Note: the PDK is modified. The flow below ran on ASAP7 with modified .lib files, in which the cells' delays, pin capacitances and power were randomly rescaled. The results are therefore not those of the original ASAP7. The other PDK files (.lef, .gds, wire RC) are unchanged.

`src/rtl/circuit1_hlsm_ctrl_pkg.sv`:
```
// rtl/circuit1_hlsm_ctrl_pkg.sv - shared state encodings, ALU opcodes and state decode helper
package circuit1_hlsm_ctrl_pkg;

    localparam int DATAWIDTH_DEF = 8;

    // 3-bit state encodings; values 6 and 7 are illegal and decode to S_WAIT
    localparam logic [2:0] S_WAIT  = 3'd0;
    localparam logic [2:0] S1      = 3'd1;
    localparam logic [2:0] S2      = 3'd2;
    localparam logic [2:0] S3      = 3'd3;
    localparam logic [2:0] S4      = 3'd4;
    localparam logic [2:0] S_FINAL = 3'd5;

    typedef enum logic [1:0] {
        ALU_ADD = 2'd0,
        ALU_SUB = 2'd1,
        ALU_GT  = 2'd2
    } alu_op_e;

    // Map any illegal encoding onto S_WAIT so the FSM always recovers to idle
    function automatic logic [2:0] decode_state(input logic [2:0] s);
        case (s)
            S_WAIT, S1, S2, S3, S4, S_FINAL: decode_state = s;
            default:                         decode_state = S_WAIT;
        endcase
    endfunction

endpackage

```
`src/rtl/circuit1_hlsm_ctrl_if.sv`:
```
// rtl/circuit1_hlsm_ctrl_if.sv - start/done handshake, operand and result bundle
interface circuit1_hlsm_ctrl_if #(
    parameter int DATAWIDTH = 8
) ();

    logic                           start;
    logic signed [DATAWIDTH-1:0]    a;
    logic signed [DATAWIDTH-1:0]    b;
    logic signed [DATAWIDTH-1:0]    c;
    logic                           busy;
    logic                           done;
    logic signed [DATAWIDTH-1:0]    z;
    logic signed [2*DATAWIDTH-1:0]  x;

    // The surrounding system requests runs and reads results
    modport master (
        output start, a, b, c,
        input  busy, done, z, x
    );

    // The controller accepts runs and publishes results
    modport slave (
        input  start, a, b, c,
        output busy, done, z, x
    );

endinterface

```
`src/rtl/circuit1_hlsm_ctrl_alu.sv`:
```
// rtl/circuit1_hlsm_ctrl_alu.sv - shared add/sub/signed-compare ALU
module hlsm_alu
    import circuit1_hlsm_ctrl_pkg::*;
#(
    parameter int WIDTH = 16
) (
    input  alu_op_e                 op_i,
    input  logic signed [WIDTH-1:0] in0_i,
    input  logic signed [WIDTH-1:0] in1_i,
    output logic signed [WIDTH-1:0] result_o,
    output logic                    gt_o
);

    // Single combinational unit; gt is always available, result depends on op
    always_comb begin
        gt_o     = (in0_i > in1_i);
        result_o = '0;
        case (op_i)
            ALU_ADD: result_o = in0_i + in1_i;
            ALU_SUB: result_o = in0_i - in1_i;
            ALU_GT:  result_o = {{(WIDTH-1){1'b0}}, gt_o};
            default: result_o = '0;
        endcase
    end

endmodule

```
`src/rtl/circuit1_hlsm_ctrl.sv`:
```
// rtl/circuit1_hlsm_ctrl.sv - 5-cycle resource-shared circuit1 controller and datapath
module circuit1_hlsm_ctrl
    import circuit1_hlsm_ctrl_pkg::*;
#(
    parameter int DATAWIDTH = DATAWIDTH_DEF
) (
    input  logic                 clk_i,
    input  logic                 rst_i,
    circuit1_hlsm_ctrl_if.slave  bus
);

    localparam int DW = DATAWIDTH;
    localparam int W2 = 2 * DATAWIDTH;

    logic [2:0]              state_q, state_d, state_cur;
    logic signed [DW-1:0]    ra_q, ra_d, rb_q, rb_d, rc_q, rc_d;
    logic signed [DW-1:0]    d_q, d_d, e_q, e_d;
    logic signed [W2-1:0]    f_q, f_d, xr_q, xr_d;
    logic                    g_q, g_d;
    logic signed [DW-1:0]    z_q, z_d;
    logic signed [W2-1:0]    x_q, x_d;

    alu_op_e                 alu_op;
    logic signed [W2-1:0]    alu_in0, alu_in1, alu_res;
    logic                    alu_gt;
    logic signed [W2-1:0]    mul_res;

    assign state_cur = decode_state(state_q);

    // Full-width signed product; operands are extended to W2 before multiplying
    assign mul_res = ra_q * rc_q;

    hlsm_alu #(.WIDTH(W2)) u_alu (
        .op_i     (alu_op),
        .in0_i    (alu_in0),
        .in1_i    (alu_in1),
        .result_o (alu_res),
        .gt_o     (alu_gt)
    );

    // ALU opcode and sign-extended operand selection per state
    always_comb begin
        alu_op  = ALU_ADD;
        alu_in0 = '0;
        alu_in1 = '0;
        case (state_cur)
            S1: begin
                alu_op  = ALU_ADD;
                alu_in0 = {{DW{ra_q[DW-1]}}, ra_q};
                alu_in1 = {{DW{rb_q[DW-1]}}, rb_q};
            end
            S2: begin
                alu_op  = ALU_ADD;
                alu_in0 = {{DW{ra_q[DW-1]}}, ra_q};
                alu_in1 = {{DW{rc_q[DW-1]}}, rc_q};
            end
            S3: begin
                alu_op  = ALU_SUB;
                alu_in0 = f_q;
                alu_in1 = {{DW{d_q[DW-1]}}, d_q};
            end
            S4: begin
                alu_op  = ALU_GT;
                alu_in0 = {{DW{d_q[DW-1]}}, d_q};
                alu_in1 = {{DW{e_q[DW-1]}}, e_q};
            end
            default: begin
                alu_op  = ALU_ADD;
                alu_in0 = '0;
                alu_in1 = '0;
            end
        endcase
    end

    // Next-state and register-update logic; d/e keep only the low DW bits (wrap)
    always_comb begin
        state_d = state_cur;
        ra_d    = ra_q;
        rb_d    = rb_q;
        rc_d    = rc_q;
        d_d     = d_q;
        e_d     = e_q;
        f_d     = f_q;
        xr_d    = xr_q;
        g_d     = g_q;
        z_d     = z_q;
        x_d     = x_q;
        case (state_cur)
            S_WAIT: begin
                if (bus.start) begin
                    ra_d    = bus.a;
                    rb_d    = bus.b;
                    rc_d    = bus.c;
                    state_d = S1;
                end
            end
            S1: begin
                d_d     = alu_res[DW-1:0];
                f_d     = mul_res;
                state_d = S2;
            end
            S2: begin
                e_d     = alu_res[DW-1:0];
                state_d = S3;
            end
            S3: begin
                xr_d    = alu_res;
                state_d = S4;
            end
            S4: begin
                g_d     = alu_gt;
                state_d = S_FINAL;
            end
            S_FINAL: begin
                // d==e leaves g clear, so e is selected on a tie
                z_d     = g_q ? d_q : e_q;
                x_d     = xr_q;
                state_d = S_WAIT;
            end
            default: state_d = S_WAIT;
        endcase
    end

    // State and datapath registers; reset aborts any run in progress
    always_ff @(posedge clk_i) begin
        if (rst_i) begin
            state_q <= S_WAIT;
            ra_q    <= '0;
            rb_q    <= '0;
            rc_q    <= '0;
            d_q     <= '0;
            e_q     <= '0;
            f_q     <= '0;
            xr_q    <= '0;
            g_q     <= 1'b0;
            z_q     <= '0;
            x_q     <= '0;
        end else begin
            state_q <= state_d;
            ra_q    <= ra_d;
            rb_q    <= rb_d;
            rc_q    <= rc_d;
            d_q     <= d_d;
            e_q     <= e_d;
            f_q     <= f_d;
            xr_q    <= xr_d;
            g_q     <= g_d;
            z_q     <= z_d;
            x_q     <= x_d;
        end
    end

    // Moore outputs decoded from the state register
    always_comb begin
        bus.busy = (state_cur == S1) || (state_cur == S2) ||
                   (state_cur == S3) || (state_cur == S4);
        bus.done = (state_cur == S_FINAL);
        bus.z    = z_q;
        bus.x    = x_q;
    end

endmodule

```
`src/flat_wrapper.sv`:
```
// flat-port wrapper written by rule: the top's interface ports become plain ports
module circuit1_hlsm_ctrl_flat import circuit1_hlsm_ctrl_pkg::*;
#(
    parameter int DATAWIDTH = DATAWIDTH_DEF
)
  (clk_i, rst_i, bus_start, bus_a, bus_b, bus_c, bus_busy, bus_done, bus_z, bus_x);
  circuit1_hlsm_ctrl_if #(.DATAWIDTH(DATAWIDTH)) bus_i ();
  input  logic clk_i;
  input  logic rst_i;
  input wire logic [$bits(bus_i.start)-1:0] bus_start;
  input wire logic [$bits(bus_i.a)-1:0] bus_a;
  input wire logic [$bits(bus_i.b)-1:0] bus_b;
  input wire logic [$bits(bus_i.c)-1:0] bus_c;
  output wire logic [$bits(bus_i.busy)-1:0] bus_busy;
  output wire logic [$bits(bus_i.done)-1:0] bus_done;
  output wire logic [$bits(bus_i.z)-1:0] bus_z;
  output wire logic [$bits(bus_i.x)-1:0] bus_x;
  assign bus_i.start = bus_start;
  assign bus_i.a = bus_a;
  assign bus_i.b = bus_b;
  assign bus_i.c = bus_c;
  assign bus_busy = bus_i.busy;
  assign bus_done = bus_i.done;
  assign bus_z = bus_i.z;
  assign bus_x = bus_i.x;
  circuit1_hlsm_ctrl #(.DATAWIDTH(DATAWIDTH)) u_core (.clk_i(clk_i), .rst_i(rst_i), .bus(bus_i));
endmodule
```
`config.mk`:
```
export PLATFORM = asap7
export DESIGN_NAME = circuit1_hlsm_ctrl_flat
export DESIGN_NICKNAME = d
export VERILOG_FILES = /design/src/rtl/circuit1_hlsm_ctrl_pkg.sv /design/src/rtl/circuit1_hlsm_ctrl_if.sv /design/src/rtl/circuit1_hlsm_ctrl_alu.sv /design/src/rtl/circuit1_hlsm_ctrl.sv /design/src/flat_wrapper.sv
export SDC_FILE = /design/constraint.sdc
export NUM_CORES = 1
export LEC_CHECK = 0
export BUFFER_PORTS_ARGS = -buffer_cell BUFx4_ASAP7_75t_R
export CORE_MARGIN = 1
export CORE_UTILIZATION = 47
export CORNER = TC
export CTS_BUF_LIST = BUFx16f_ASAP7_75t_R
export DETAILED_ROUTE_END_ITERATION = 12
export GPL_ROUTABILITY_DRIVEN = 0
export GPL_TIMING_DRIVEN = 0
export HOLD_SLACK_MARGIN = 2.0
export PLACE_DENSITY_LB_ADDON = 0.12
export SYNTH_ARGS = -nofsm -noshare
export SYNTH_HDL_FRONTEND = slang
export SYNTH_SLANG_ARGS = --single-unit
export TC_NLDM_LIB_FILES = /design/modified/asap7sc7p5t_AO_RVT_TT_nldm_211120.lib /design/modified/asap7sc7p5t_INVBUF_RVT_TT_nldm_220122.lib /design/modified/asap7sc7p5t_OA_RVT_TT_nldm_211120.lib /design/modified/asap7sc7p5t_SIMPLE_RVT_TT_nldm_211120.lib /design/modified/asap7sc7p5t_SEQ_RVT_TT_nldm_220123.lib
```
`constraint.sdc`:
```
# times in ps, capacitances in fF
create_clock -name clk_i -period 860 [get_ports clk_i]
set_clock_uncertainty 10 [all_clocks]
set_input_delay 86 -clock clk_i [delete_from_list [all_inputs] [get_ports clk_i]]
set_output_delay 86 -clock clk_i [all_outputs]
set_load 1 [all_outputs]
```
`asap7_excerpts/config.mk`:
```
# Excerpt of asap7/config.mk
# The design's config.mk overrides what is set with ?=.
export DONT_USE_CELLS          = *x1p*_ASAP7* *xp*_ASAP7*
export DONT_USE_CELLS          += SDF* ICG*
export IO_PLACER_H             ?= M4
export IO_PLACER_V             ?= M5
export MIN_ROUTING_LAYER       ?= M2
export MIN_CLK_ROUTING_LAYER   ?= M4
export MAX_ROUTING_LAYER       ?= M7
```
`asap7_excerpts/tech.lef`:
```
# Excerpt of asap7/lef/asap7_tech_1x_201209.lef
LAYER M2
  TYPE ROUTING ;
  DIRECTION HORIZONTAL ;
  WIDTH 0.018 ;
  PITCH 0.045 0.036 ;
END M2
LAYER M3
  TYPE ROUTING ;
  DIRECTION VERTICAL ;
  PITCH 0.036 ;
  WIDTH 0.018 ;
END M3
LAYER M4
  TYPE ROUTING ;
  DIRECTION HORIZONTAL ;
  PITCH 0.048 ;
  WIDTH 0.024 ;
END M4
LAYER M5
  TYPE ROUTING ;
  DIRECTION VERTICAL ;
  PITCH 0.048 ;
  WIDTH 0.024 ;
END M5
LAYER M6
  TYPE ROUTING ;
  DIRECTION HORIZONTAL ;
  PITCH 0.064 ;
  WIDTH 0.032 ;
END M6
LAYER M7
  TYPE ROUTING ;
  DIRECTION VERTICAL ;
  PITCH 0.064 ;
  WIDTH 0.032 ;
  TYPE ROUTING ;
  DIRECTION VERTICAL ;
END M7
# Excerpt of asap7/lef/asap7sc7p5t_28_R_1x_220121a.lef
SITE asap7sc7p5t
  CLASS CORE ;
  SIZE 0.054 BY 0.270 ;
END asap7sc7p5t
```
`asap7_excerpts/setRC.tcl`:
```
# Excerpt of asap7/setRC.tcl
# Resistance in kohm and capacitance in fF, per um of wire. Final timing uses extracted values instead.
set_layer_rc -layer M2 -resistance 4.62311E-02 -capacitance 1.84542E-01
set_layer_rc -layer M3 -resistance 3.63251E-02 -capacitance 1.53955E-01
set_layer_rc -layer M4 -resistance 2.03083E-02 -capacitance 1.89434E-01
set_layer_rc -layer M5 -resistance 1.93005E-02 -capacitance 1.71593E-01
set_layer_rc -layer M6 -resistance 1.18619E-02 -capacitance 1.76146E-01
set_layer_rc -layer M7 -resistance 1.25311E-02 -capacitance 1.47030E-01
set_wire_rc -signal -resistance 3.23151E-02 -capacitance 1.73323E-01
set_wire_rc -clock -resistance 5.13971E-02 -capacitance 1.44549E-01
```
`asap7_excerpts/modified/cells.lib`:
```
/* Modified .lib (not the original ASAP7 values) */
/* Excerpt of the modified library that the flow read. It holds, for a selection of cell families,
   the type with the most instances after synthesis of the first run. Some cells of the worst setup
   path after synthesis of the first run are included. Some of that path's arcs have their delay
   table, with only the index points near the path's slews and loads. Where several tables fit an
   arc's edges, the slowest sets its delay; tables that set no delay on this path are left out.
   Further tables are examples, with their first few index points only. All files have the units and
   conditions of the first. Other cells, attributes and tables are omitted. */
/* /design/modified/asap7sc7p5t_AO_RVT_TT_nldm_211120.lib (modified) */
library (asap7sc7p5t_AO_RVT_TT_nldm_211120) {
  delay_model : table_lookup;
  capacitive_load_unit (1,ff);
  leakage_power_unit : "1pW";
  time_unit : "1ps";
  voltage_unit : "1V";
  nom_voltage : 0.7;
  lu_table_template (delay_template_7x7_x1) {
    variable_1 : input_net_transition;
    variable_2 : total_output_net_capacitance;
  }
  cell (AO21x1_ASAP7_75t_R) {
    area : 0.08748;
    leakage_power () {
      value : 98.2797;
    }
    pin (Y) {
      direction : output;
      function : "(A1 * A2) + (B)";
      timing () {
        related_pin : "A1";
        timing_sense : positive_unate;
        timing_type : combinational;
        cell_rise (delay_template_7x7_x1) {
          index_1 ("5, 10");
          index_2 ("0.72, 1.44");
          values ( \
            "17.8382, 21.3394", \
            "19.0235, 22.523" \
          );
        }
      }
    }
    pin (A1) {
      direction : input;
      capacitance : 0.644989;
      rise_capacitance : 0.644989;
      fall_capacitance : 0.635076;
    }
    pin (A2) {
      direction : input;
      capacitance : 0.661223;
      rise_capacitance : 0.661223;
      fall_capacitance : 0.660748;
    }
    pin (B) {
      direction : input;
      capacitance : 0.662055;
      rise_capacitance : 0.654832;
      fall_capacitance : 0.662055;
    }
  }
}
/* /design/modified/asap7sc7p5t_INVBUF_RVT_TT_nldm_220122.lib (modified) */
library (asap7sc7p5t_INVBUF_RVT_TT_nldm_211120) {
  lu_table_template (delay_template_7x7_x1) {
    variable_1 : input_net_transition;
    variable_2 : total_output_net_capacitance;
  }
  cell (BUFx2_ASAP7_75t_R) {
    area : 0.0729;
    leakage_power () {
      value : 90.0412;
    }
    pin (Y) {
      direction : output;
      function : "A";
      timing () {
        related_pin : "A";
        timing_sense : positive_unate;
        timing_type : combinational;
        cell_fall (delay_template_7x7_x1) {
          index_1 ("20, 40");
          index_2 ("2.88, 5.76, 11.52, 23.04");
          values ( \
            "21.1871, 25.2922, 33.019, 47.9186", \
            "26.4031, 30.5775, 38.2545, 53.0878" \
          );
        }
      }
    }
    pin (A) {
      direction : input;
      capacitance : 0.534279;
      rise_capacitance : 0.534279;
      fall_capacitance : 0.53423;
    }
  }
  cell (INVx1_ASAP7_75t_R) {
    area : 0.04374;
    leakage_power () {
      value : 33.7648;
    }
    pin (Y) {
      direction : output;
      function : "!A";
      timing () {
        related_pin : "A";
        timing_sense : negative_unate;
        timing_type : combinational;
        cell_rise (delay_template_7x7_x1) {
          index_1 ("20, 40");
          index_2 ("0.72, 1.44, 2.88");
          values ( \
            "12.1729, 16.032, 22.2228", \
            "16.4744, 21.7335, 29.6479" \
          );
        }
      }
    }
    pin (A) {
      direction : input;
      capacitance : 0.706718;
      rise_capacitance : 0.706718;
      fall_capacitance : 0.706398;
    }
  }
}
/* /design/modified/asap7sc7p5t_OA_RVT_TT_nldm_211120.lib (modified) */
library (asap7sc7p5t_OA_RVT_TT_nldm_211120) {
  lu_table_template (delay_template_7x7_x1) {
    variable_1 : input_net_transition;
    variable_2 : total_output_net_capacitance;
  }
  power_lut_template (power_template_7x7_x1) {
    variable_1 : input_transition_time;
    variable_2 : total_output_net_capacitance;
  }
  cell (OA211x2_ASAP7_75t_R) {
    area : 0.11664;
    leakage_power () {
      value : 126.757;
    }
    pin (Y) {
      direction : output;
      function : "(A1 * B * C) + (A2 * B * C)";
      timing () {
        related_pin : "A2";
        timing_sense : positive_unate;
        timing_type : combinational;
        cell_fall (delay_template_7x7_x1) {
          index_1 ("5, 10, 20");
          index_2 ("1.44, 2.88, 5.76");
          values ( \
            "18.9347, 21.3169, 25.1317", \
            "19.7322, 22.1074, 25.9144", \
            "21.4761, 23.8486, 27.6605" \
          );
        }
      }
      internal_power () {
        related_pin : "C";
        when : "(!A1 * A2 * B)";
        rise_power (power_template_7x7_x1) {
          index_1 ("5, 10");
          index_2 ("1.44, 2.88");
          values ( \
            "0.178802, 0.184675", \
            "0.176929, 0.182935" \
          );
        }
      }
    }
    pin (A1) {
      direction : input;
      capacitance : 0.566187;
      rise_capacitance : 0.560423;
      fall_capacitance : 0.566187;
    }
    pin (A2) {
      direction : input;
      capacitance : 0.599613;
      rise_capacitance : 0.599315;
      fall_capacitance : 0.599613;
    }
    pin (B) {
      direction : input;
      capacitance : 0.456822;
      rise_capacitance : 0.456822;
      fall_capacitance : 0.449557;
    }
    pin (C) {
      direction : input;
      capacitance : 0.469167;
      rise_capacitance : 0.469167;
      fall_capacitance : 0.459193;
    }
  }
}
/* /design/modified/asap7sc7p5t_SIMPLE_RVT_TT_nldm_211120.lib (modified) */
library (asap7sc7p5t_SIMPLE_RVT_TT_nldm_211120) {
  lu_table_template (delay_template_7x7_x1) {
    variable_1 : input_net_transition;
    variable_2 : total_output_net_capacitance;
  }
  power_lut_template (power_template_7x7_x1) {
    variable_1 : input_transition_time;
    variable_2 : total_output_net_capacitance;
  }
  cell (AND2x2_ASAP7_75t_R) {
    area : 0.08748;
    leakage_power () {
      value : 67.4037;
    }
    pin (Y) {
      direction : output;
      function : "(A * B)";
      timing () {
        related_pin : "A";
        timing_sense : positive_unate;
        timing_type : combinational;
        cell_rise (delay_template_7x7_x1) {
          index_1 ("5, 10, 20");
          index_2 ("1.44, 2.88, 5.76");
          values ( \
            "15.6973, 18.5918, 23.6209", \
            "16.6758, 19.5616, 24.61", \
            "18.5406, 21.4215, 26.457" \
          );
        }
      }
    }
    pin (A) {
      direction : input;
      capacitance : 0.492993;
      rise_capacitance : 0.492993;
      fall_capacitance : 0.479505;
    }
    pin (B) {
      direction : input;
      capacitance : 0.536848;
      rise_capacitance : 0.536546;
      fall_capacitance : 0.536848;
    }
  }
  cell (FAx1_ASAP7_75t_R) {
    area : 0.20412;
    leakage_power () {
      value : 135.801;
    }
    pin (CON) {
      direction : output;
      function : "(!A * !B) + (!A * !CI) + (!B * !CI)";
      internal_power () {
        related_pin : "CI";
        when : "(!A * B)";
        rise_power (power_template_7x7_x1) {
          index_1 ("5, 10, 20");
          index_2 ("0.72, 1.44, 2.88");
          values ( \
            "0.17274, 0.173411, 0.174047", \
            "0.171519, 0.172109, 0.17289", \
            "0.16779, 0.169581, 0.170689" \
          );
        }
      }
    }
    pin (SN) {
      direction : output;
      function : "(A * B * !CI) + (A * !B * CI) + (!A * B * CI) + (!A * !B * !CI)";
      timing () {
        related_pin : "A";
        timing_sense : non_unate;
        timing_type : combinational;
        cell_fall (delay_template_7x7_x1) {
          index_1 ("10, 20, 40, 80");
          index_2 ("0.72, 1.44, 2.88, 5.76");
          values ( \
            "42.8967, 57.741, 87.1946, 145.858", \
            "45.9225, 60.8683, 90.3681, 149.063", \
            "51.33, 66.5295, 96.1882, 154.928", \
            "60.6091, 76.6371, 107.244, 166.338" \
          );
        }
      }
    }
    pin (A) {
      direction : input;
      capacitance : 1.95485;
      rise_capacitance : 1.95092;
      fall_capacitance : 1.95485;
    }
    pin (B) {
      direction : input;
      capacitance : 2.13648;
      rise_capacitance : 2.13557;
      fall_capacitance : 2.13648;
    }
    pin (CI) {
      direction : input;
      capacitance : 1.59907;
      rise_capacitance : 1.59676;
      fall_capacitance : 1.59907;
    }
  }
  cell (NAND2x1_ASAP7_75t_R) {
    area : 0.08748;
    leakage_power () {
      value : 42.8807;
    }
    pin (Y) {
      direction : output;
      function : "(!A) + (!B)";
      timing () {
        related_pin : "A";
        timing_sense : negative_unate;
        timing_type : combinational;
        cell_rise (delay_template_7x7_x1) {
          index_1 ("5, 10, 20");
          index_2 ("0.72, 1.44");
          values ( \
            "7.05643, 9.07208", \
            "8.2229, 10.3047", \
            "10.7105, 12.7531" \
          );
        }
      }
    }
    pin (A) {
      direction : input;
      capacitance : 0.881263;
      rise_capacitance : 0.881263;
      fall_capacitance : 0.849034;
    }
    pin (B) {
      direction : input;
      capacitance : 0.881395;
      rise_capacitance : 0.88007;
      fall_capacitance : 0.881395;
    }
  }
  cell (NOR2x1_ASAP7_75t_R) {
    area : 0.08748;
    leakage_power () {
      value : 44.3139;
    }
    pin (Y) {
      direction : output;
      function : "(!A * !B)";
      timing () {
        related_pin : "A";
        timing_sense : negative_unate;
        timing_type : combinational;
        cell_rise (delay_template_7x7_x1) {
          index_1 ("5, 10");
          index_2 ("0.72, 1.44, 2.88");
          values ( \
            "7.78677, 10.1407, 14.778", \
            "9.04829, 11.4208, 16.0822" \
          );
        }
      }
    }
    pin (A) {
      direction : input;
      capacitance : 0.951292;
      rise_capacitance : 0.915556;
      fall_capacitance : 0.951292;
    }
    pin (B) {
      direction : input;
      capacitance : 0.966321;
      rise_capacitance : 0.966321;
      fall_capacitance : 0.963974;
    }
  }
  cell (OR2x2_ASAP7_75t_R) {
    area : 0.08748;
    leakage_power () {
      value : 75.093;
    }
    pin (Y) {
      direction : output;
      function : "(A) + (B)";
      timing () {
        related_pin : "B";
        timing_sense : positive_unate;
        timing_type : combinational;
        cell_fall (delay_template_7x7_x1) {
          index_1 ("20, 40");
          index_2 ("1.44, 2.88");
          values ( \
            "30.0539, 33.8207", \
            "36.5927, 40.4161" \
          );
        }
      }
    }
    pin (A) {
      direction : input;
      capacitance : 0.60806;
      rise_capacitance : 0.59455;
      fall_capacitance : 0.60806;
    }
    pin (B) {
      direction : input;
      capacitance : 0.624917;
      rise_capacitance : 0.624917;
      fall_capacitance : 0.623471;
    }
  }
  cell (XNOR2x2_ASAP7_75t_R) {
    area : 0.16038;
    leakage_power () {
      value : 130.095;
    }
    pin (Y) {
      direction : output;
      function : "(A * B) + (!A * !B)";
    }
    pin (A) {
      direction : input;
      capacitance : 1.04074;
      rise_capacitance : 1.03618;
      fall_capacitance : 1.04074;
    }
    pin (B) {
      direction : input;
      capacitance : 1.00617;
      rise_capacitance : 1.00617;
      fall_capacitance : 0.894274;
    }
  }
  cell (XOR2x2_ASAP7_75t_R) {
    area : 0.16038;
    pin (Y) {
      direction : output;
      function : "(A * !B) + (!A * B)";
      timing () {
        related_pin : "A";
        timing_sense : negative_unate;
        timing_type : combinational;
        when : "B";
        cell_rise (delay_template_7x7_x1) {
          index_1 ("40, 80, 160");
          index_2 ("1.44, 2.88");
          values ( \
            "36.3225, 39.5922", \
            "42.7564, 46.009", \
            "52.0143, 55.2801" \
          );
        }
      }
    }
    pin (A) {
      direction : input;
      capacitance : 0.985296;
      rise_capacitance : 0.897887;
      fall_capacitance : 0.985296;
    }
    pin (B) {
      direction : input;
      capacitance : 1.04007;
      rise_capacitance : 1.04007;
      fall_capacitance : 1.03184;
    }
  }
}
/* /design/modified/asap7sc7p5t_SEQ_RVT_TT_nldm_220123.lib (modified) */
library (asap7sc7p5t_SEQ_RVT_TT_nldm_220123) {
  lu_table_template (delay_template_7x7) {
    variable_1 : input_net_transition;
    variable_2 : total_output_net_capacitance;
  }
  power_lut_template (passive_power_template_7x1) {
    variable_1 : input_transition_time;
  }
  cell (DFFHQNx1_ASAP7_75t_R) {
    area : 0.2916;
    leakage_power () {
      value : 135.545;
    }
    pin (QN) {
      direction : output;
      function : "IQN";
      timing () {
        related_pin : "CLK";
        timing_sense : non_unate;
        timing_type : rising_edge;
        cell_fall (delay_template_7x7) {
          index_1 ("5, 10");
          index_2 ("1.44, 2.88");
          values ( \
            "34.9341, 40.672", \
            "36.1329, 41.8713" \
          );
        }
      }
    }
    pin (CLK) {
      direction : input;
      capacitance : 0.50322;
      rise_capacitance : 0.502935;
      fall_capacitance : 0.50322;
      internal_power () {
        when : "(!D * !QN)";
        fall_power (passive_power_template_7x1) {
          index_1 ("5, 10, 20");
          values ( \
            "0.499238, 0.496252, 0.49112" \
          );
        }
      }
    }
    pin (D) {
      direction : input;
      capacitance : 0.592351;
      rise_capacitance : 0.592351;
      fall_capacitance : 0.589048;
    }
    ff (IQN,IQNN) {
      clocked_on : "CLK";
      next_state : "!D";
    }
  }
}
```
(results with the modified .lib)
# Use of the excerpt's cells after synthesis of the first run
# cell_type n total_area_um2
set synth_cells_by_type {}
lappend synth_cells_by_type {INVx1 111 4.855}
lappend synth_cells_by_type {NAND2x1 107 9.360}
lappend synth_cells_by_type {DFFHQNx1 100 29.160}
lappend synth_cells_by_type {OA211x2 95 11.081}
lappend synth_cells_by_type {NOR2x1 67 5.861}
lappend synth_cells_by_type {XNOR2x2 56 8.981}
lappend synth_cells_by_type {BUFx2 53 3.864}
lappend synth_cells_by_type {FAx1 47 9.594}
lappend synth_cells_by_type {AND2x2 36 3.149}
lappend synth_cells_by_type {OR2x2 30 2.624}
lappend synth_cells_by_type {AO21x1 28 2.449}
lappend synth_cells_by_type {XOR2x2 22 3.528}
lappend synth_cells_by_type {{other types (33)} 209 25.442}
lappend synth_cells_by_type {total 961 119.950}

# Cell delays on the worst setup path before layout of the first run
# OpenSTA, ideal clock, no wires.
dict set report synth_launch {
  kind {flip-flop to flip-flop}
  launch_clk_at_ps 0.0
}
# cell_type pins edge_in_out input_slew_ps output_load_fF cell_delay_ps
set synth_arcs {}
lappend synth_arcs {DFFHQNx1 CLK->QN rise->fall 0.0 2.70 38.8}
lappend synth_arcs {BUFx2 A->Y fall->fall 23.3 8.39 29.7}
lappend synth_arcs {OR2x2 B->Y fall->fall 25.6 1.95 33.2}
lappend synth_arcs {FAx1 A->CON fall->rise 14.5 2.14 36.6}
lappend synth_arcs {FAx1 CON->SN rise->fall 61.9 1.46 29.8}
lappend synth_arcs {XOR2x2 A->Y fall->rise 42.1 1.95 37.8}
lappend synth_arcs {FAx1 A->SN rise->fall 13.4 0.71 43.6}
lappend synth_arcs {INVx1 A->Y fall->rise 28.3 1.95 20.9}
lappend synth_arcs {FAx1 A->SN rise->fall 25.2 3.59 106.4}
lappend synth_arcs {MAJx2 A->Y fall->fall 82.7 1.03 49.5}
lappend synth_arcs {MAJx2 C->Y fall->fall 14.6 2.07 34.5}
lappend synth_arcs {MAJx2 C->Y fall->fall 17.6 1.03 32.6}
lappend synth_arcs {MAJx2 C->Y fall->fall 14.3 2.07 34.3}
lappend synth_arcs {MAJx2 C->Y fall->fall 17.6 1.03 32.6}
lappend synth_arcs {MAJx2 C->Y fall->fall 13.9 2.07 34.2}
lappend synth_arcs {MAJx2 C->Y fall->fall 17.7 1.03 32.6}
lappend synth_arcs {MAJx2 C->Y fall->fall 13.8 1.63 33.0}
lappend synth_arcs {XNOR2x1 A->Y fall->fall 15.6 0.60 17.9}
lappend synth_arcs {OA211x2 A2->Y fall->fall 9.7 0.59 18.3}
dict set report synth_path_end {
  arrival_ps 696.4
  required_ps 846.2
  setup_slack_ps 149.8
}

(results with the modified .lib)
==> summary by stage, run 1 <==
Critical path
The worst setup path is of the reg -> reg kind. The stage delay of the slowest cell on the critical path is 137 ps. In this run the worst setup path begins at u_core.ra_q[5]$_SDFFE_PP0P_. STA classifies the critical path startpoint as a flip-flop. The setup slack of the most critical reg-to-reg path is 92 ps. The largest individual stage delay along the critical path comes from the cell FAx1_ASAP7_75t_R. The signal on the critical path passes through BUFx2, NOR2x1, FAx1, INVx1, FAx1, INVx1, FAx1, INVx1, FAx1, MAJx2, MAJx2, MAJx2, MAJx2, MAJx2, MAJx2, XNOR2x1, OA211x2. The type of destination of the critical path is a flip-flop. At the worst endpoint, the required time is 884 ps. In this run the worst path has a maximum fanout of 10. The startpoint identified for the worst register-to-register timing path is u_core.ra_q[5]$_SDFFE_PP0P_.

The dominant cell type by count on the critical path is MAJx2_ASAP7_75t_R. At the worst endpoint, the arrival time is just under 800 ps.

CTS
Counting every sink on the clock net gives 100. After clock tree synthesis, the clock-pin slew on the worst setup and hold paths is between 10 and 15 ps. The buffer cell driving the clock tree root is BUFx16f_ASAP7_75t_R. The TritonCTS buffer count is 9. The H-tree was split into 3 levels. The clock reaches the later pin of the worst-skew pair after 42 ps.

No sink is reached through more buffers than the 2 on the longest clock path. The TritonCTS clock tree is built. The post-CTS setup-driven buffer insertion count is 0. The post-cts hold buffer count is 0. The number of gates resized after CTS was 0.

Worst hold path
The worst hold path begins at u_core.bus.z[0]$_SDFFE_PP0P_. The tightest min-delay check is of the reg -> reg type.

Global route
The via count of the first global-routing pass is 7502. Entering global routing, the biggest net connects 19 pins. Summed over all layers, the global routing overflow is 0. Across every metal layer, demand over resource in global routing totals around a tenth.

The first global-routing pass estimated 3.89 mm of wire.

Finish
The number of non-filler instances in the completed layout is 1145. The number of nets in the layout is 1098. The count of inserted antenna diode cells is 0.

The growth of design area from synthesis to finish is 10.6%. Cells with a size suffix above 1 make up 44.5% of the layout.

Route
The number of DRC violations after detailed-routing iteration 0 is 176. The total routed wirelength is 2.49 mm. After detailed routing, the number of remaining DRC violations is 0. The routed wire length per instance is 2.18 microns. The residual antenna-violating net count after detailed routing is 0. For this run, the detailed router's first-pass iteration total came to 4. The final route contains 8212 vias. The vias per cell is approximately 7.2.

STA
The count of final max-slew check failures is 0. Setup total negative slack on the finished layout was measured at 0 ps. At the pin with the least slew margin, the transition time is ~170 ps.

Setup violations remaining at the end of the flow were counted as 0. Counting I/O delays and the setup requirement, the final critical path takes 768 ps. The achievable clock frequency is 1300 MHz. The hold violation count in the final report was 0. Setup repair after global routing left no endpoint under its margin. The final critical path takes up 89.3% of the cycle. In this run the tightest slew margin relative to its limit is a little under half.

Floorplan
The floorplan core area is 249 sq um. The number of top-level pins is 53. The die is 18.0 microns tall.

The overall die width is 18.0 microns. For this configuration, the core starts out at a cell density of between 40% and 50%. The standard-cell row count is 58. The floorplan step defined a die boundary enclosing 323 sq um.

Synthesis
Synthesis produced a netlist with a net count of between 1000 and 1500. Synthesis inferred 100 register bits. For this run, the number of Yosys warnings is 1. The largest area contributor in the netlist is DFFHQNx1_ASAP7_75t_R.

The commonest register cell after synthesis is DFFHQNx1_ASAP7_75t_R. Yosys instantiated no cell more often than INVx1_ASAP7_75t_R. After synthesis, the cell types taking the most area are DFFHQNx1_ASAP7_75t_R 24%, OA211x2_ASAP7_75t_R 9.2%, FAx1_ASAP7_75t_R 8.0%. The netlist area before placement is 120 sq um. Ranked by instance count, the synthesized netlist is headed by 111 x INVx1_ASAP7_75t_R, 107 x NAND2x1_ASAP7_75t_R, 100 x DFFHQNx1_ASAP7_75t_R. Sequential elements use 24.3% of the synthesized area. The netlist uses 45 different library cells.

The fraction of registers with async set/reset is 0%. Synthesis produced a netlist whose cell count is between 900 and 1000. The area share of the largest cell type after synthesis is roughly 24%. A synthesized cell averages 0.125 sq um.

Placed design
The count of buffers added on input and output ports is 52. Including well taps, the total number of placed cells is 1129. The half-perimeter wire length after placement is 1.99 mm.

Outcome
The run finished with clean final reports.

Flow run
Across the run, the number of max-cap violations was 0.

Power
The cell leakage power is 81.7 nW. VDD sags by at most 1810 uV. The power density normalized to cell area is 4840 nW/um^2.
where the power goes:
group / internal [mW] / total, mW / switching, mW
Sequential: 0.144 / 0.161 / 0.0166
Clock: 0.0537 / 0.118 / 0.0640
Combinational: 0.171 / 0.364 / 0.193
sequential cells by signal (all words and copies together) (netlist names):
signal / count
u_core.xr_q: 16
u_core.d_q: 8
u_core.e_q: 8
u_core.f_q: 16
u_core.bus.x: 16
u_core.state_q: 3
u_core.g_q: 1
u_core.ra_q: 8
u_core.rb_q: 8
u_core.rc_q: 8
u_core.bus.z: 8
placed cells by master, fill, tap and decap left out, types with 5 or more instances in the layout:
master and count:
AND2x2_ASAP7_75t_R 36, AND3x1_ASAP7_75t_R 17, AO21x1_ASAP7_75t_R 28, AO221x1_ASAP7_75t_R 5
AO32x1_ASAP7_75t_R 5, AOI211x1_ASAP7_75t_R 9, AOI21x1_ASAP7_75t_R 6, BUFx16f_ASAP7_75t_R 9
BUFx2_ASAP7_75t_R 53, BUFx4_ASAP7_75t_R 52, BUFx6f_ASAP7_75t_R 6, DFFHQNx1_ASAP7_75t_R 100
FAx1_ASAP7_75t_R 47, INVx1_ASAP7_75t_R 111, MAJx2_ASAP7_75t_R 27, NAND2x1_ASAP7_75t_R 107
NOR2x1_ASAP7_75t_R 67, OA211x2_ASAP7_75t_R 95, OA21x2_ASAP7_75t_R 30, OA22x2_ASAP7_75t_R 8
OAI21x1_ASAP7_75t_R 7, OAI22x1_ASAP7_75t_R 7, OR2x2_ASAP7_75t_R 30, OR3x1_ASAP7_75t_R 29
OR4x1_ASAP7_75t_R 11, XNOR2x1_ASAP7_75t_R 8, XNOR2x2_ASAP7_75t_R 56, XOR2x2_ASAP7_75t_R 22
cells by family after synthesis:
logic type               share of synthesized area [%]
AND/OR/NAND/NOR                                   23.5
XOR/XNOR                                          11.6
flip-flops                                        24.3
adder cells (fa/ha/maj)                           11.0
buffers and inverters                             9.21
AO/OA/AOI/OAI                                     20.4
worst max-delay path, delay by kind of cell, from the launching register on:
family / cells / cell delay [ps]
buf+inv: 4 / 104
simple gates: 1 / 19
fa+ha+maj: 10 / 534
flops: 1 / 50
xor+xnor: 1 / 19
compound gates: 1 / 19
layer usage:
metal	routed length (microns)	global-route usage, %	vias up
M1	-	-	3189
M2	1020	22.7	4611
M3	1260	19.6	374
M4	173	1.95	38
M5	40	1.64	0
M6	0	0	0
M7	0	0	-
path summary, 6_finish.rpt:
| kind | end | cells after the start |
|---|---|---|
| min | u_core.bus.z[0]$_SDFFE_PP0P_ | 1 |
| max | u_core.f_q[14]$_SDFFE_PP0P_ | 17 |
| max reg2reg | u_core.f_q[14]$_SDFFE_PP0P_ | 17 |
| min reg2reg | u_core.bus.z[0]$_SDFFE_PP0P_ | 1 |
per-stage QoR:
step / area [sq um] / hold slack (ps) / setup WS, ps / util [%] / power [mW]
detailed placement: 129 / 36.0 / 97.2 / 51.6 / 0.528
floorplan: 120 / 34.8 / 150 / - / 0.488
global route: 133 / 37.8 / 57.6 / 53.2 / 0.665
global placement: 129 / 36.1 / 97.1 / 51.6 / 0.527
CTS: 133 / 36.6 / 91.0 / 53.2 / 0.644
finish: 133 / 35.9 / 92.0 / 53.2 / 0.642
area by class of cell:
type,count,area [sq um]
well taps,116,3.38
clock buffers,9,2.89
fillers,1347,117
clock inverters,7,1.08
repair buffers,52,5.31
inverters,117,5.26
multi-input cells,679,79.7
plain buffers,65,5.79
flip-flops and latches,100,29.2
No activity file was read; power rests on OpenSTA's default activity.
==> run 2, diff against run 1 <==
- PLACE_DENSITY_LB_ADDON: 0.12 -> 0.05
(results with the modified .lib)
==> summary by stage, run 2 (synthesized netlist as in run 1, its figures left out) <==
Finish
Compared with the post-synthesis result, the final layout area differs by 10.1%. The most common cell after layout, fill and taps aside is INVx1_ASAP7_75t_R. Leaving out fill and tap cells, the most frequent cells in the layout are 113 x INVx1_ASAP7_75t_R, 107 x NAND2x1_ASAP7_75t_R, 100 x DFFHQNx1_ASAP7_75t_R.

The count of inserted antenna diode cells is 0 (unchanged). The number of nets in the layout was 1098 (unchanged). The fraction of final layout cells with drive strength greater than 1 is 44.3% (-0.19 points).

Critical path
The worst setup path is captured at a flip-flop. The stage delay of the slowest cell on the critical path is 137 ps (about the same). The dominant cell type by count on the critical path is MAJx2_ASAP7_75t_R. The critical path data arrival time was 791 ps (about the same). The category of the most critical setup path is reg -> reg. STA classifies the critical path startpoint as a flip-flop. The signal on the critical path passes through BUFx2, NOR2x1, FAx1, INVx1, FAx1, INVx1, FAx1, INVx1, FAx1, MAJx2, MAJx2, MAJx2, MAJx2, MAJx2, MAJx2, XNOR2x1, OA211x2. The slowest stage of the critical path belongs to the cell FAx1_ASAP7_75t_R.

The required time at the endpoint of the critical path is 884 ps (about the same). The maximum net fanout on the critical path is 10 (unchanged).

Floorplan
The standard-cell row count is 58 (unchanged). The floorplan core area came to 249 sq um (unchanged). The number of top-level pins came to 53 (unchanged). The overall die width is 18.0 microns (unchanged).

The total die area is 323 sq um (unchanged). The effective utilization at floorplan is 48.1% (unchanged). The height of the chip is 18.0 microns (unchanged).

Route
The number of DRC violations after detailed-routing iteration 0 came to 169 (-4.0%). The number of DRC violations after detailed routing is 0 (unchanged). The residual antenna-violating net count after detailed routing is 0 (unchanged). The count of TritonRoute iterations in the first routing pass is 4 (unchanged).

The routed wire length per instance is 2.24 microns (+2.9%). The total routed wirelength is 2.57 mm (+2.9%). The via count of the routed design is 8213 (+0.012%). The vias per cell came to 7.17 (about the same).

STA
The setup violation total in the final timing report is 0 (unchanged). The pin slew with the least headroom to its limit is 170 ps (-0.363 ps). The total negative slack for setup checks is 0 ps (unchanged). The fraction of the cycle the final worst path needs is 89.2% (-0.12 points). The relative max-transition margin is 46.8% (+0.11 points). The hold violation count in the final report is 0 (unchanged). The count of final max-slew check failures was 0 (unchanged). Setup repair after global routing left no endpoint under its margin. The final critical-path setup slack is 93.1 ps (+1.08 ps).

The achievable clock frequency was 1300 MHz (+0.14%). The final period demand of the worst path is 767 ps (-1.07 ps).

Outcome
The run finished with clean final reports.

CTS
The buffer cell driving the clock tree root is BUFx16f_ASAP7_75t_R. The depth of the CTS H-tree is 3 (unchanged). The clock-pin transition on the worst setup and hold timing paths is 14 ps (about the same). The post-cts hold buffer count is 0 (unchanged). The TritonCTS clock tree is built. The TritonCTS buffer count is 9 (unchanged). The post-cts sizing count is 0 (unchanged). The clock latency at the later pin of the worst-skew pair is 40 ps (-2 ps). The CTS sink count came to 100 (unchanged).

The post-CTS setup-driven buffer insertion count is 0 (unchanged). The maximum number of buffers from clock root to sink is 2 (unchanged).

Global route
The global-route wire length before repair was 3.99 mm (+2.7%). The maximum number of pins on one net before global-route repair is 17 (-2). The overall fraction of global-route tracks in use is 9.71% (+0.26 points). The via count of the first global-routing pass is 7490 (-0.16%). The remaining global-route overflow is 0 (unchanged).

Worst hold path
In this run the worst hold path is classified as reg -> reg.

Flow run
The max-cap violation count is 0 (unchanged).

Power
The largest voltage drop on the vdd net came to 1760 uV (-2.9%). The power density normalized to cell area was 4840 nW/um^2 (-0.14%). The overall power is 639 uW (-0.57%). The cell leakage power is 81.5 nW (-0.21%).

Placed design
The quantity of I/O buffers inserted on ports is 52 (unchanged). The worst setup timing slack at the placement stage is 94.2 ps (-2.98 ps). The half-perimeter wire length after placement was 2.05 mm (+2.7%).
-- run 2: path summary, 6_finish.rpt --
| check | from | cells after the start | endpoint | slack, ps |
|---|---|---|---|---|
| worst max-delay path | u_core.ra_q[5]$_SDFFE_PP0P_ | 17 | u_core.f_q[14]$_SDFFE_PP0P_ | 93 |
| worst min-delay path | u_core.bus.z[1]$_SDFFE_PP0P_ | 1 | u_core.bus.z[1]$_SDFFE_PP0P_ | 36 |
| worst max register to register | u_core.ra_q[5]$_SDFFE_PP0P_ | 17 | u_core.f_q[14]$_SDFFE_PP0P_ | 93 |
| worst min register to register | u_core.bus.z[1]$_SDFFE_PP0P_ | 1 | u_core.bus.z[1]$_SDFFE_PP0P_ | 36 |
-- run 2: critical path: cells and delay by family, from the launching register on --
family	cells	cell delay (ps)
AO/OA/AOI/OAI	1	19
XOR/XNOR	1	19
buffers and inverters	4	104
AND/OR/NAND/NOR	1	19
flip-flops	1	51
adder cells (fa/ha/maj)	10	535
-- run 2: area by class of cell --
type	count	area [sq um]
tap	116	3.38
multi-input combinational	679	79.7
clock inverter	7	0.510
buffer	65	5.79
inverter	117	5.26
clock buffer	9	2.89
fill	1420	117
sequential	100	29.2
timing repair buffer	52	5.31
-- run 2: layer usage --
metal  track usage [%]  vias to the layer above  wire, microns
M1                   -                     3189              -
M4                1.94                       33            154
M6                   0                        0              0
M2                22.7                     4670           1050
M7                   0                        -              0
M3                20.7                      321           1320
M5                1.54                        0             35
-- run 2: power breakdown --
part           total, mW  switching (mW)  leakage [nW]  internal [mW]
Combinational      0.364           0.193          65.0          0.171
Sequential         0.161          0.0168          13.1          0.145
Clock              0.113          0.0601          3.39         0.0528
-- run 2: through the flow --
stage	area [sq um]	hold slack [ps]	instances	util, %
floorplan	120	34.8	961	-
global placement	129	36.1	1129	51.6
detailed placement	129	36.2	1129	51.6
CTS	132	36.6	1145	52.9
global route	132	36.9	1145	52.9
finish	132	35.9	1145	52.9
